==> src/rtl/mkc_pkg.sv <==
// Shared state codes, display codes and field one-hots for the mode/key controller,
// the clock top level and the displayer.
package mkc_pkg;

    typedef enum logic [3:0] {
        CLOCK     = 4'd0,
        TSET      = 4'd1,
        TSET_H    = 4'd2,
        TSET_M    = 4'd3,
        TSET_S    = 4'd4,
        STOPWATCH = 4'd5,
        ALARM     = 4'd6,
        AL_H      = 4'd7,
        AL_M      = 4'd8,
        AL_S      = 4'd9
    } mkc_state_e;

    localparam logic [1:0] DISP_CLOCK = 2'd0;
    localparam logic [1:0] DISP_SW    = 2'd1;
    localparam logic [1:0] DISP_ALARM = 2'd2;

    localparam logic [2:0] FIELD_NONE = 3'b000;
    localparam logic [2:0] FIELD_H    = 3'b100;
    localparam logic [2:0] FIELD_M    = 3'b010;
    localparam logic [2:0] FIELD_S    = 3'b001;

    function automatic logic [2:0] field_of(input mkc_state_e s);
        case (s)
            TSET_H, AL_H: field_of = FIELD_H;
            TSET_M, AL_M: field_of = FIELD_M;
            TSET_S, AL_S: field_of = FIELD_S;
            default:      field_of = FIELD_NONE;
        endcase
    endfunction

    function automatic logic [1:0] disp_of(input mkc_state_e s);
        case (s)
            STOPWATCH:              disp_of = DISP_SW;
            ALARM, AL_H, AL_M, AL_S: disp_of = DISP_ALARM;
            default:                disp_of = DISP_CLOCK;
        endcase
    endfunction

endpackage

==> src/rtl/key_debounce.sv <==
// One-key synchronizer + debouncer producing a stable level and a one-cycle press
// event, with optional hold-to-repeat.
module key_debounce #(
    parameter int DEBOUNCE_CYC = 1_000_000,
    parameter int REPEAT_DLY   = 25_000_000,
    parameter int REPEAT_PER   = 10_000_000,
    parameter bit REPEAT_EN    = 1'b0
) (
    input  logic clk,
    input  logic rstn,
    input  logic key_n,
    input  logic rep_clr,
    output logic level,
    output logic press
);

    localparam int CNT_W = $clog2(DEBOUNCE_CYC + 1);
    localparam int RPT_W = $clog2(REPEAT_DLY + 1);

    logic             sync_p0, sync_p1;
    logic [CNT_W-1:0] deb_cnt;
    logic [RPT_W-1:0] rep_cnt;

    always_ff @(posedge clk or negedge rstn) begin
        if (!rstn) begin
            sync_p0 <= 1'b1;
            sync_p1 <= 1'b1;
            level   <= 1'b1;
            deb_cnt <= '0;
            rep_cnt <= '0;
            press   <= 1'b0;
        end else begin
            sync_p0 <= key_n;
            sync_p1 <= sync_p0;
            press   <= 1'b0;

            if (sync_p1 == level) begin
                deb_cnt <= '0;
            end else if (deb_cnt == CNT_W'(DEBOUNCE_CYC - 1)) begin
                deb_cnt <= '0;
                level   <= sync_p1;
                press   <= ~sync_p1;
            end else begin
                deb_cnt <= deb_cnt + 1'b1;
            end

            // Counter sits at 0 on the press edge, so the first repeat lands REPEAT_DLY later;
            // reloading to DLY-PER makes later repeats REPEAT_PER apart.
            if (!REPEAT_EN || level || rep_clr) begin
                rep_cnt <= '0;
            end else if (rep_cnt == RPT_W'(REPEAT_DLY - 1)) begin
                rep_cnt <= RPT_W'(REPEAT_DLY - REPEAT_PER);
                press   <= 1'b1;
            end else begin
                rep_cnt <= rep_cnt + 1'b1;
            end
        end
    end

endmodule

==> src/rtl/mode_key_ctrl.sv <==
// Front-panel mode FSM: turns debounced key events into registered mode, field
// inc/dec pulses, stopwatch start level and alarm dismiss.
module mode_key_ctrl
    import mkc_pkg::*;
#(
    parameter int DEBOUNCE_CYC = 1_000_000,
    parameter int REPEAT_DLY   = 25_000_000,
    parameter int REPEAT_PER   = 10_000_000
) (
    input  logic       clk,
    input  logic       rstn,
    input  logic [3:0] key_n,
    input  logic       sw_run,
    output logic [3:0] mode,
    output logic [1:0] disp_sel,
    output logic [2:0] edit_field,
    output logic [2:0] clock_inc,
    output logic [2:0] clock_dec,
    output logic [2:0] alarm_inc,
    output logic [2:0] alarm_dec,
    output logic       sw_start,
    output logic       alarm_dismiss
);

    logic [3:0] unused_key_lvl;
    logic [3:0] key_evt;
    mkc_state_e state, state_nx;
    logic       mode_chg;
    logic       in_tset, in_al, fld_evt;

    for (genvar k = 0; k < 4; k++) begin : g_key
        key_debounce #(
            .DEBOUNCE_CYC (DEBOUNCE_CYC),
            .REPEAT_DLY   (REPEAT_DLY),
            .REPEAT_PER   (REPEAT_PER),
            .REPEAT_EN    (k >= 2)
        ) u_deb (
            .clk     (clk),
            .rstn    (rstn),
            .key_n   (key_n[k]),
            .rep_clr (mode_chg),
            .level   (unused_key_lvl[k]),
            .press   (key_evt[k])
        );
    end

    // KEY0 (mode) is tested first everywhere, so it wins over KEY1 in the same cycle.
    always_comb begin
        state_nx = state;
        case (state)
            CLOCK:                if (key_evt[0]) state_nx = TSET;
            TSET, TSET_S:         if (key_evt[0]) state_nx = STOPWATCH;
                                  else if (key_evt[1]) state_nx = TSET_H;
            TSET_H:               if (key_evt[0]) state_nx = STOPWATCH;
                                  else if (key_evt[1]) state_nx = TSET_M;
            TSET_M:               if (key_evt[0]) state_nx = STOPWATCH;
                                  else if (key_evt[1]) state_nx = TSET_S;
            STOPWATCH:            if (key_evt[0]) state_nx = ALARM;
            ALARM, AL_S:          if (key_evt[0]) state_nx = CLOCK;
                                  else if (key_evt[1]) state_nx = AL_H;
            AL_H:                 if (key_evt[0]) state_nx = CLOCK;
                                  else if (key_evt[1]) state_nx = AL_M;
            AL_M:                 if (key_evt[0]) state_nx = CLOCK;
                                  else if (key_evt[1]) state_nx = AL_S;
            default:              state_nx = CLOCK;
        endcase
    end

    assign mode_chg = (state_nx != state);
    assign in_tset  = (state == TSET_H) || (state == TSET_M) || (state == TSET_S);
    assign in_al    = (state == AL_H) || (state == AL_M) || (state == AL_S);
    assign fld_evt  = !key_evt[0] && (key_evt[2] || key_evt[3]);

    always_ff @(posedge clk or negedge rstn) begin
        if (!rstn) begin
            state         <= CLOCK;
            clock_inc     <= '0;
            clock_dec     <= '0;
            alarm_inc     <= '0;
            alarm_dec     <= '0;
            sw_start      <= 1'b0;
            alarm_dismiss <= 1'b0;
        end else begin
            state         <= state_nx;
            clock_inc     <= '0;
            clock_dec     <= '0;
            alarm_inc     <= '0;
            alarm_dec     <= '0;
            alarm_dismiss <= key_evt[1] && !key_evt[0]
                             && ((state == CLOCK) || (state == STOPWATCH));

            // inc beats dec; only one bus can be loaded per cycle.
            if (fld_evt && in_tset) begin
                if (key_evt[2]) clock_inc <= field_of(state);
                else            clock_dec <= field_of(state);
            end else if (fld_evt && in_al) begin
                if (key_evt[2]) alarm_inc <= field_of(state);
                else            alarm_dec <= field_of(state);
            end

            if (state == STOPWATCH) sw_start <= sw_run;
        end
    end

    assign mode       = state;
    assign disp_sel   = disp_of(state);
    assign edit_field = field_of(state);

endmodule

==> config.mk <==
export PLATFORM = ihp-sg13g2
export DESIGN_NAME = mode_key_ctrl
export DESIGN_NICKNAME = d
export VERILOG_FILES = /design/src/rtl/mkc_pkg.sv /design/src/rtl/key_debounce.sv /design/src/rtl/mode_key_ctrl.sv
export SDC_FILE = /design/constraint.sdc
export NUM_CORES = 1
export LEC_CHECK = 0
export ABC_CLOCK_PERIOD_IN_PS = 1650
export BUFFER_PORTS_ARGS = -buffer_cell sg13g2_buf_4
export CELL_PAD_IN_SITES_DETAIL_PLACEMENT = 0
export CELL_PAD_IN_SITES_GLOBAL_PLACEMENT = 1
export CORE_MARGIN = 20
export CORE_UTILIZATION = 50
export CTS_CLUSTER_DIAMETER = 40
export DETAILED_ROUTE_END_ITERATION = 12
export PLACE_DENSITY = 0.84
export SLEW_MARGIN = 5
export SYNTH_ARGS = -nofsm -noshare
export SYNTH_HDL_FRONTEND = slang
export SYNTH_SLANG_ARGS = --single-unit
export TNS_END_PERCENT = 50
==> constraint.sdc <==
create_clock -name clk -period 1.65 [get_ports clk]
set_input_delay 0.165 -clock clk [delete_from_list [all_inputs] [get_ports clk]]
set_output_delay 0.165 -clock clk [all_outputs]
set_load 0.02 [all_outputs]
# Word level (Yosys, flattened, before mapping)
# Cells that the tools add are included.
[word_totals]
output_inout_bits = 23
reg_bits = 164
word_cells = 137
[op_classes]
n_mux = 49
add_sub_neg = 6
n_bitwise = 8
reduce_logical = 25
n_eq_ne = 20
[op_table]
columns = ["cell", "n"]
rows = [
  ["$mux 20", 8],
  ["$mux 25", 4],
  ["$add 20x1->20 const B", 4],
  ["$eq 20x20->1 const B", 4],
  ["$mux 4", 14],
  ["$add 25x1->25 const B", 2],
  ["$eq 25x25->1 const B", 2],
  ["$pmux 4 s8", 1],
  ["$mux 3", 8],
  ["$eq 4x3->1 const B", 4],
  ["$mux 1", 12],
  ["$reduce_or 2->1", 5],
  ["$pmux 3 s3", 1],
  ["$eq 4x2->1 const B", 2],
  ["$eq 4x4->1 const B", 2],
  ["$logic_or 1x1->1", 8],
  ["$not 1->1", 8],
  ["$reduce_and 2->1", 4],
  ["$logic_and 1x1->1", 5],
  ["$eq 1x1->1", 4],
  ["$eq 4x1->1 const B", 1],
  ["$logic_not 4->1", 1],
  ["$ne 4x4->1", 1],
  ["$pmux 2 s2", 1],
  ["other kinds (2)", 2],
]

# Longest topological paths before layout
# Gate-level depths: netlist (run 1).
[depth]
depth_word = 6
depth_mapped = 9

# Cells and area by module
# Synthesis (run 1) repeated with hierarchy kept, for this count alone.
[unflattened]
hier_cells = 829
area_unflattened_um2 = 14830.8
[modules_own_cells]
columns = ["mod", "seq_area_each_um2", "area_per_inst_um2", "cells_per_inst", "n_inst"]
rows = [
  ["key_debounce at g_key[2].u_deb", 2400.5, 4612.2, 261, 1],
  ["key_debounce at g_key[3].u_deb", 2400.5, 4253.0, 230, 1],
  ["key_debounce at g_key[0].u_deb ...", 1175.7, 2119.2, 118, 2],
  ["mode_key_ctrl", 881.8, 1727.2, 102, 1],
]

# Worst setup path after synthesis (run 1)
# OpenSTA, ideal clock, no wires.
[synth_timing]
path_type = "register to register"
startpoint = "register g_key[3].u_deb.deb_cnt[0]"
endpoint = "register g_key[3].u_deb.deb_cnt[18]"
required_time_ns = 1.529
period_less_slack_ns = 1.155
stages_incl_launch_ff = 8
t_arrival_ns = 1.034
slack_ns = 0.495
n_path_buf = 2
cell_sequence = "dfrbpq_1 -> and4_1 -> buf_8 -> and4_1 -> buf_4 -> nand4_1 -> xor2_1 -> nor2_1"
[synth_via]
elab_chain_len = 3
word_cells_on_any_way = 4
[synth_lines]
columns = ["item", "line_no", "text"]
rows = [
  ["start: declaration", "key_debounce.sv:21", "logic [CNT_W-1:0] deb_cnt;"],
  ["start signal: assignment", "key_debounce.sv:44", "deb_cnt <= deb_cnt + 1'b1;"],
  ["$add 20x1->20 or $eq 20x20->1 (tied branches)", "key_debounce.sv:44, key_debounce.sv:39", ""],
  ["$mux 20 (*)", "key_debounce.sv:39", "end else if (deb_cnt == CNT_W'(DEBOUNCE_CYC - 1)) begin"],
  ["$mux 20 (*)", "key_debounce.sv:37", "if (sync_p1 == level) begin"],
]
# Every way passes the cells marked *; elsewhere a longest branch is shown, timed or not.
# A chain may end at the register's enable or synchronous reset.

# Final worst setup path (run 1)
[layout_timing]
startpoint = "register state[3] (netlist: mode[3])"
endpoint = "output port edit_field[0]"
[layout_via]
elab_chain_len = 3
word_cells_on_any_way = 10
[layout_lines]
columns = ["item", "line_no", "text"]
rows = [
  ["start: declaration", "mode_key_ctrl.sv:27", "mkc_state_e state, state_nx;"],
  ["start signal: assignment", "mode_key_ctrl.sv:84", "state <= state_nx;"],
  ["$eq 4x3->1, or another cell as far along", "mkc_pkg.sv:28", "case (s)"],
  ["$reduce_or 2->1", "mkc_pkg.sv:28", ""],
  ["$pmux 3 s3 (*)", "mkc_pkg.sv:28", ""],
  ["end: declaration", "mode_key_ctrl.sv:16", "output logic [2:0] edit_field,"],
]
# Marked as above.

==> results of run 1 <==
[through the flow]
stage,setup WS (ns),hold slack (ns),utilization
6_report,0.196,0.134,0.584
5_1_grt,0.0363,0.131,0.584
4_1_cts,0.0181,0.132,0.584
3_5_place_dp,0.268,0.184,0.527
3_3_place_gp,0.300,0.186,0.527
2_1_floorplan,0.495,0.184,-
[path summary, 6_finish.rpt]
path,to,depth (start not counted)
worst max-delay path,edit_field[0],6
worst min-delay path,g_key[2].u_deb.rep_cnt[11],2
worst max register to register,g_key[3].u_deb.rep_cnt[21],6
worst min register to register,g_key[1].u_deb.sync_p1,0
max in group asynchronous,sw_start,3
min in group clk,g_key[1].u_deb.sync_p1,0
[cells by family (layout without fill, tap and decap cells)]
group,Yosys count,count (layout),synth area share
multiplexers,4,4,0.00492
buffers and inverters,83,185,0.0537
flip-flops,164,164,0.545
XOR/XNOR,127,127,0.125
AND/OR/NAND/NOR,405,405,0.248
AO/OA/AOI/OAI,36,36,0.0229
[power by group through the flow]
stage          Combinational (mW)  Clock [mW]  Sequential, mW
5_1_grt                     0.142        4.40            5.43
2_1_floorplan              0.0442           0            5.47
4_1_cts                     0.129        4.23            5.43
3_5_place_dp                0.121           0            5.48
6_report                    0.126        4.18            5.43
3_3_place_gp                0.117           0            5.47
[placed cells by master, fill, tap and decap left out, types with 9 or more instances in the layout]
master           synthesis  routed
sg13g2_buf_8            10      33
sg13g2_o21ai_1          16      16
sg13g2_nor4_1           21      21
sg13g2_nand4_1          44      44
sg13g2_xor2_1           71      71
sg13g2_buf_1            22      64
sg13g2_xnor2_1          56      56
sg13g2_dfrbpq_1        164     163
sg13g2_nor3_1           18      18
sg13g2_nor2b_1          13      13
sg13g2_nand2b_1         18      17
sg13g2_inv_1            29      33
sg13g2_buf_4             7      29
sg13g2_nor2_1          155     154
sg13g2_and4_1           14      14
sg13g2_nand3_1          42      42
sg13g2_or2_1             9       9
sg13g2_a21oi_1          16      16
sg13g2_nand2_1          42      42
sg13g2_buf_16            0      16
[cell type report]
cell class | count | area [sq um] | share of cell area
Clock buffer | 49 | 1500 | 0.0903
Timing Repair Buffer | 103 | 1010 | 0.0608
Inverter | 29 | 158 | 0.00948
Multi-Input combinational cell | 572 | 5920 | 0.356
Sequential cell | 164 | 8040 | 0.482
Clock inverter | 4 | 21.8 | 0.00131
[synthesized netlist by cell type]
cell type	count
sg13g2_a21oi_1	16
sg13g2_a221oi_1	1
sg13g2_a22oi_1	3
sg13g2_and2_1	6
sg13g2_and3_1	6
sg13g2_and4_1	14
sg13g2_and4_2	1
sg13g2_buf_1	22
sg13g2_buf_2	15
sg13g2_buf_4	7
sg13g2_buf_8	10
sg13g2_dfrbpq_1	164
sg13g2_inv_1	29
sg13g2_mux2_1	4
sg13g2_nand2_1	42
sg13g2_nand2b_1	18
sg13g2_nand2b_2	1
sg13g2_nand3_1	42
sg13g2_nand3b_1	2
sg13g2_nand4_1	44
sg13g2_nor2_1	155
sg13g2_nor2_2	2
sg13g2_nor2b_1	13
sg13g2_nor3_1	18
sg13g2_nor3_2	5
sg13g2_nor4_1	21
sg13g2_nor4_2	5
sg13g2_o21ai_1	16
sg13g2_or2_1	9
sg13g2_or4_1	1
sg13g2_xnor2_1	56
sg13g2_xor2_1	71
[repair_timing]
item / CTS / global route
hold endpoints to repair: 5 / 0
setup buffers: 0 / 0
setup endpoints to repair: 2 / 2
gates resized for setup: 2 / 4
hold buffers: 5 / 0
[worst register-to-register path, stage delays in order (launching register included)]
cell             delay, ns
sg13g2_dfrbpq_1       0.21
sg13g2_nand4_1        0.30
sg13g2_nor3_2         0.29
sg13g2_buf_1          0.15
sg13g2_nand4_1        0.12
sg13g2_xor2_1         0.12
sg13g2_nor2_1         0.06
[per-layer routing]
metal   track usage  up-vias  part of all wire
Metal1            -     3056                 -
Metal2        0.173     2632              0.56
Metal3        0.102      104              0.42
Metal4      0.00129        4             0.019
Metal5            0        -           0.00045
[registers in the layout (all words and copies together) (netlist names), 4 cells and up]
register / count
g_key.u_deb.press: 4
g_key.u_deb.deb_cnt: 80
g_key.u_deb.rep_cnt: 50
g_key.u_deb.level: 4
mode: 4
g_key.u_deb.sync_p0: 4
g_key.u_deb.sync_p1: 4
==> metrics, run 1 <==
length of routed Metal4 wiring=423 um; # clock sinks=164; Clock Pin Slew Worst Setup and Hold Paths=0.03 ns; startpoint of the lowest-slack register-to-register path=g_key[3].u_deb.rep_cnt[2]; CTS tree=done; wire length on Metal3=9310 um; cell type contributing the most total cell area after synthesis=sg13g2_dfrbpq_1; min-delay worst type=in2async; number of antenna violations at the first check in global routing=0; Net Sw Power=1.40 mW; ratio of cells with drive above 1 in the final layout=0.109; library cell appearing most often on the critical path=sg13g2_buf_2; aggregate global-route resource usage=0.0672; largest incremental delay on the critical path=0.22 ns; setup repair after global routing missed its margin=false; core area=0.0285 sq mm; Antenna Cells=0; die height=212 um; die width=212 um; main area contributors after synthesis=sg13g2_dfrbpq_1 55%, sg13g2_nor2_1 7.6%, sg13g2_xor2_1 7.0%, sg13g2_xnor2_1 5.5%, sg13g2_nand4_1 3.2%; combinational group share of total power=0.013; Final Routed Wirelength=22100 um; source of the critical timing path=mode[3]; post-synthesis sequential area ratio=0.545; achievable clock frequency=0.688 GHz; Internal Power=8.34 mW; critical path data arrival time=1.29 ns; mean instance size in the synthesized netlist=18.0 sq um; Synth Net Count=826; Placed Instance Area=0.0150 sq mm; Metal2 routed wirelength after detailed routing=12400 um; number of global-route vias before repair=5964; number of warning messages in the yosys log=1; Final #Nets=926; number of ports placed on the die boundary=30; area enclosed by the die boundary=0.0448 sq mm; weighted congestion reported at the end of routability-driven placement=0.500; CP max FO=6; DRT Pass-1 Iters=5; Leakage=840 nW; final-layout setup total negative slack=0 ns; clk buf depth=3; relative slew slack=0.866; aggregate global routing overflow=0; reg-to-reg setup timing slack=0.26 ns; maximum number of pins on one net before global-route repair=17; Vias per Instance=6.29; clock latency reported for the late side of the worst-skew pair=0.38 ns; DRC violations left=0; Cell Pwr Density=585 mW/mm^2; critical path launch point type=register; number of distinct library cell variants in the gate-level netlist after synthesis=32; Design Area, Final=0.0167 sq mm; DP HPWL=16200 um; CTS H-tree lvls=5; crit end category=output pin; Final Critical Period=1.45 ns; Reg power frac=0.558; critical-path cell list=buf_2, buf_2, nor2b_1, a21oi_1, nor2_1, buf_4; Final Total Pwr=9.74 mW; hold violation count in the final report=0; Slew @ Worst Pin=0.337 ns; total CTS buffers=49; pins over their fanout limit=1; vias after detailed routing=5796; number of violations reported at the end of detailed-routing iteration 0=313; failing checks=fanout limit; I/O Buffers=29; cell at the root of the clock tree=sg13g2_buf_8; Final setup viols=0; buffering stage count on the worst path with inverters included=3; share of Yosys cell area claimed by the top area cell type=0.545; Final Slew Violations=0; synthesis-to-layout area growth=13.0%; run status=finished with violations; Initial Utilization=0.517; gate family responsible for the most delay along the worst path=buffers and inverters; wire length of the first global-routing pass=36400 um; drt wl/cell=24.0 um; switching part of the total power=0.144; placed instance count=863; Yosys reg bits=164; period utilisation layout=0.881; well tap count=0; filler cell count in the final layout=1443; Slowest cell on crit path=sg13g2_dfrbpq_2; peak supply drop=0.00937 V; Post-Layout Cell Count=921; count of mapped cells out of synthesis=819; max-capacitance violation count=0; category of the critical setup timing path=reg2out; Rows=44; Antenna Violating Nets Remaining=0; clock network fraction of total power=0.429; summed instance area of the synthesized netlist=0.0147 sq mm; worst endpoint required time=1.48 ns; post-route clock skew=0.0101 ns
Power figures use the tool's default switching activity.
==> run 2, diff against run 1 <==
Settings changed: ABC_AREA set to 1, CORE_UTILIZATION 50 to 49, PLACE_DENSITY 0.84 to 0.85, SYNTH_HIERARCHICAL set to 1.
==> metrics, run 2 <==
run status=finished with violations; failing checks=fanout limit; max-capacitance violation count=0; well tap count=0; largest incremental delay on the critical path=0.20 ns; critical path data arrival time=1.89 ns; CP max FO=4; utilization after layout=0.620; number of global-route vias before repair=6232; peak supply drop=0.0108 V; ratio of cells with drive above 1 in the final layout=0.207; mean instance size in the synthesized netlist=16.0 sq um; largest registers=g_key.u_deb/deb_cnt x80, g_key.u_deb/rep_cnt x50; placed instance count=1002; area enclosed by the die boundary=0.0438 sq mm; Cell Pwr Density=556 mW/mm^2; crit end category=register; achievable clock frequency=0.609 GHz; I/O Buffers=29; Post-Layout Cell Count=1099; drt wl/cell=20.2 um; setup repair after global routing missed its margin=true; min-delay worst type=in2async; die height=209 um; count of mapped cells out of synthesis=878; # clock sinks=164; reg-to-reg setup timing slack=0.008 ns; vias after detailed routing=6199; Initial Utilization=0.499; Final #Nets=1104; flip-flop count of the largest register after layout=80; relative slew slack=0.869; number of violations reported at the end of detailed-routing iteration 0=250; category of the critical setup timing path=reg2reg; die width=209 um; Placed Instance Area=0.0152 sq mm; cells on worst reg2reg path=16; Clock Pin Slew Worst Setup and Hold Paths=0.02 ns; weighted congestion reported at the end of routability-driven placement=0.481; pins over their fanout limit=1; Vias per Instance=5.64; Design Area, Final=0.0174 sq mm; Final Routed Wirelength=22200 um; summed instance area of the synthesized netlist=0.0140 sq mm; total CTS buffers=49; Antenna Violating Nets Remaining=0; Rows=44; post-route clock skew=0.00833 ns; cell at the root of the clock tree=sg13g2_buf_8; buffering stage count on the worst path with inverters included=6; Final Slew Violations=0; Synth Net Count=885; Final setup viols=0; core area=0.0281 sq mm; Antenna Cells=0; number of antenna violations at the first check in global routing=0; Final Critical Period=1.64 ns; critical path depth=16; gate family responsible for the most delay along the worst path=simple AND/OR/NAND/NOR gates; number of warning messages in the yosys log=7; CTS tree=done; worst endpoint required time=1.90 ns; clk buf depth=3; worst slack on hold paths=0.109 ns; aggregate global-route resource usage=0.0678; DRT Pass-1 Iters=4; maximum number of pins on one net before global-route repair=17; DRC violations left=0; most frequent cells in the layout=154 x sg13g2_dfrbpq_1, 145 x sg13g2_nor2_1, 128 x sg13g2_inv_1; aggregate global routing overflow=0; final-layout setup total negative slack=0 ns; filler cell count in the final layout=1467; DP HPWL=16000 um; critical-path cell list=buf_1, nor2_2, buf_2, inv_1, a21oi_1, nor2b_1, nand3_1, xnor2_1, nand3_1, buf_1, nor2_2, inv_2, nor2_2, buf_1, nand2_1, nor2b_1; number of ports placed on the die boundary=30; largest register by flop count=g_key.u_deb/deb_cnt; wire length of the first global-routing pass=36000 um; critical path launch point type=register; Slowest cell on crit path=sg13g2_dfrbpq_2; leading cell type in the layout, fill and taps excluded=sg13g2_dfrbpq_1; Slew @ Worst Pin=0.328 ns; DP Worst Slack=-0.0420 ns; worst-case setup margin in the final layout=0.00803 ns; hold violation count in the final report=0; period utilisation layout=0.995; clock latency reported for the late side of the worst-skew pair=0.37 ns; Final Total Pwr=9.69 mW; CTS H-tree lvls=5; Leakage=768 nW; synthesis-to-layout area growth=24.1%
[run 2: report_power, final]
group / internal (mW) / switching (mW) / total, mW
Clock: 2.88 / 1.26 / 4.14
Combinational: 0.0391 / 0.0892 / 0.128
Sequential: 5.41 / 0.0107 / 5.42
Total: 8.33 / 1.36 / 9.69
[run 2: cell type report]
cell class,count,area [sq um],area share
repair buffers,175,1680,0.0966
clock inverters,4,21.8,0.00125
clock buffers,49,1500,0.0864
multi-input cells,572,5370,0.309
inverters,135,777,0.0446
flip-flops and latches,164,8050,0.462
[run 2: worst register-to-register path: cells and delay by family (launching register included)]
kind / cells / stage delay, ns
AO/OA/AOI/OAI: 1 / 0.07
XOR/XNOR: 1 / 0.10
buffers and inverters: 6 / 0.49
flip-flops: 1 / 0.20
AND/OR/NAND/NOR: 8 / 0.67
[run 2: worst paths after layout]
path / from / end
worst min register to register: g_key[0].u_deb/sync_p0 / g_key[0].u_deb/sync_p1
worst min-delay path: rstn / g_key[2].u_deb/rep_cnt[9]
worst max register to register: mode[3] / g_key[3].u_deb/rep_cnt[24]
min in group clk: g_key[0].u_deb/sync_p0 / g_key[0].u_deb/sync_p1
worst max-delay path: mode[3] / g_key[3].u_deb/rep_cnt[24]
max in group asynchronous: rstn / g_key[3].u_deb/rep_cnt[17]
[run 2: layer usage]
| layer | part of all wire | wire length, um | vias up | track usage |
|---|---|---|---|---|
| Metal1 | - | - | 3413 | - |
| Metal2 | 0.57 | 12600 | 2711 | 0.174 |
| Metal3 | 0.42 | 9220 | 72 | 0.105 |
| Metal4 | 0.013 | 299 | 3 | 0.000101 |
| Metal5 | 0.00041 | 9 | - | 0 |
[run 2: timing repair]
| action | in CTS | in global routing |
|---|---|---|
| gates resized for setup | 2 | 72 |
| endpoints found under the hold margin | 5 | 0 |
| hold buffers | 5 | 0 |
| endpoints found under the setup margin | 20 | 63 |
| pin swaps | 0 | 41 |
| cloned | 0 | 0 |
| setup buffers | 0 | 39 |
==> run 3, diff against run 2 <==
Settings changed: ABC_CLOCK_PERIOD_IN_PS 1650 to 1500, CORE_UTILIZATION 49 to 44, CTS_CLUSTER_SIZE set to 4, PLACE_DENSITY 0.85 to 0.8, SKIP_LAST_GASP set to 1.
Clock period 1.65 ns to 1.5 ns, I/O delays scaled along.
==> metrics, run 3 (synthesis results as in run 2) <==
die height=219 um; number of antenna violations at the first check in global routing=0; Cell Pwr Density=598 mW/mm^2; Leakage=919 nW; Final Critical Period=1.64 ns; leading cell type in the layout, fill and taps excluded=sg13g2_buf_1; failing checks=fanout limit, setup timing; aggregate global-route resource usage=0.0645; number of ports placed on the die boundary=30; # clock sinks=164; Clock Pin Slew Worst Setup and Hold Paths=0.03 ns; wire length of the first global-routing pass=37200 um; worst-case setup margin in the final layout=-0.136 ns; period utilisation layout=1.09; critical path data arrival time=1.49 ns; worst slack on hold paths=0.141 ns; Initial Utilization=0.453; Slew @ Worst Pin=0.248 ns; ratio of cells with drive above 1 in the final layout=0.200; category of the critical setup timing path=reg2out; well tap count=0; critical path launch point type=register; worst endpoint required time=1.35 ns; Antenna Cells=0; Rows=46; Final Total Pwr=10.7 mW; DRC violations left=0; cell at the root of the clock tree=sg13g2_buf_8; CTS tree=done; filler cell count in the final layout=1669; Final Slew Violations=0; synthesis-to-layout area growth=27.7%; Vias per Instance=5.56; largest registers=g_key.u_deb/deb_cnt x80, g_key.u_deb/rep_cnt x50; maximum number of pins on one net before global-route repair=17; vias after detailed routing=6468; number of violations reported at the end of detailed-routing iteration 0=284; area enclosed by the die boundary=0.0478 sq mm; die width=219 um; min-delay worst type=in2async; clk buf depth=3; core area=0.0310 sq mm; max-capacitance violation count=0; achievable clock frequency=0.611 GHz; CTS H-tree lvls=5; total CTS buffers=49; I/O Buffers=29; CP max FO=4; largest register by flop count=g_key.u_deb/deb_cnt; Antenna Violating Nets Remaining=0; DP HPWL=16600 um; relative slew slack=0.901; aggregate global routing overflow=0; crit end category=output pin; most frequent cells in the layout=184 x sg13g2_buf_1, 157 x sg13g2_dfrbpq_1, 145 x sg13g2_nor2_1; post-route clock skew=0.00551 ns; weighted congestion reported at the end of routability-driven placement=0.469; pins over their fanout limit=1; Final Routed Wirelength=22900 um; Final #Nets=1166; peak supply drop=0.0133 V; setup repair after global routing missed its margin=true; clock latency reported for the late side of the worst-skew pair=0.37 ns; hold violation count in the final report=0; DRT Pass-1 Iters=4; number of global-route vias before repair=6443; run status=finished with violations; flip-flop count of the largest register after layout=80; Final setup viols=46; drt wl/cell=19.6 um
run 3: layer usage:
metal	GRT usage	up-vias	wire length (um)
Metal1	-	3541	-
Metal2	0.164	2860	12600
Metal3	0.101	67	9820
Metal4	0	0	428
Metal5	0	-	0
run 3: final timing paths:
| kind | cells after the start | from | slack (ns) | endpoint |
|---|---|---|---|---|
| max | 12 | mode[3] | -0.14 | edit_field[2] |
| min | 2 | rstn | 0.14 | g_key[2].u_deb/deb_cnt[16] |
| max reg2reg | 16 | mode[1] | -0.11 | g_key[3].u_deb/rep_cnt[11] |
| min reg2reg | 0 | g_key[1].u_deb/sync_p0 | 0.19 | g_key[1].u_deb/sync_p1 |
| max in group asynchronous | 3 | rstn | 0.98 | g_key[1].u_deb/sync_p1 |
| min in group clk | 0 | g_key[1].u_deb/sync_p0 | 0.19 | g_key[1].u_deb/sync_p1 |
run 3: layout make-up:
class	count	area (sq um)	share of cell area
flip-flops and latches	164	8050	0.449
multi-input cells	572	5410	0.302
repair buffers	237	2130	0.119
clock buffers	52	1530	0.0852
inverters	135	782	0.0436
clock inverters	4	21.8	0.00122
run 3: through the flow:
step	setup slack (ns)	utilization	instances	area, sq um	setup TNS, ns
6_report	-0.136	0.579	1164	17900	-2.80
5_1_grt	-0.250	0.579	1164	17900	-11.63
4_1_cts	-0.0920	0.568	1142	17600	-2.26
3_5_place_dp	-0.119	0.504	1053	15600	-2.23
3_3_place_gp	-0.0866	0.504	1053	15600	-1.18
2_1_floorplan	-0.131	-	878	14100	-1.09
run 3: critical path, cell delays in order, from the launching register on:
cell and delay (ns):
sg13g2_dfrbpq_2 0.20, sg13g2_inv_4 0.04, sg13g2_nand2_2 0.08, sg13g2_nor2b_2 0.09, sg13g2_inv_1 0.05, sg13g2_nor2_1 0.06
sg13g2_inv_1 0.05, sg13g2_buf_1 0.07, sg13g2_buf_1 0.07, sg13g2_buf_1 0.06, sg13g2_buf_1 0.07, sg13g2_nand2_1 0.13
sg13g2_buf_4 0.16
run 3: timing repair:
action | 4_1_cts | 5_1_grt
endpoints found under the setup margin | 50 | 73
setup buffers | 28 | 33
gates resized for setup | 24 | 41
hold endpoints to repair | 5 | 0
pin swaps | 21 | 44
hold buffers | 5 | 0
run 3: power breakdown:
group / switching, mW / total (mW) / internal, mW
sequential: 0.0104 / 5.96 / 5.95
combinational: 0.101 / 0.149 / 0.0479
clock: 1.41 / 4.60 / 3.19
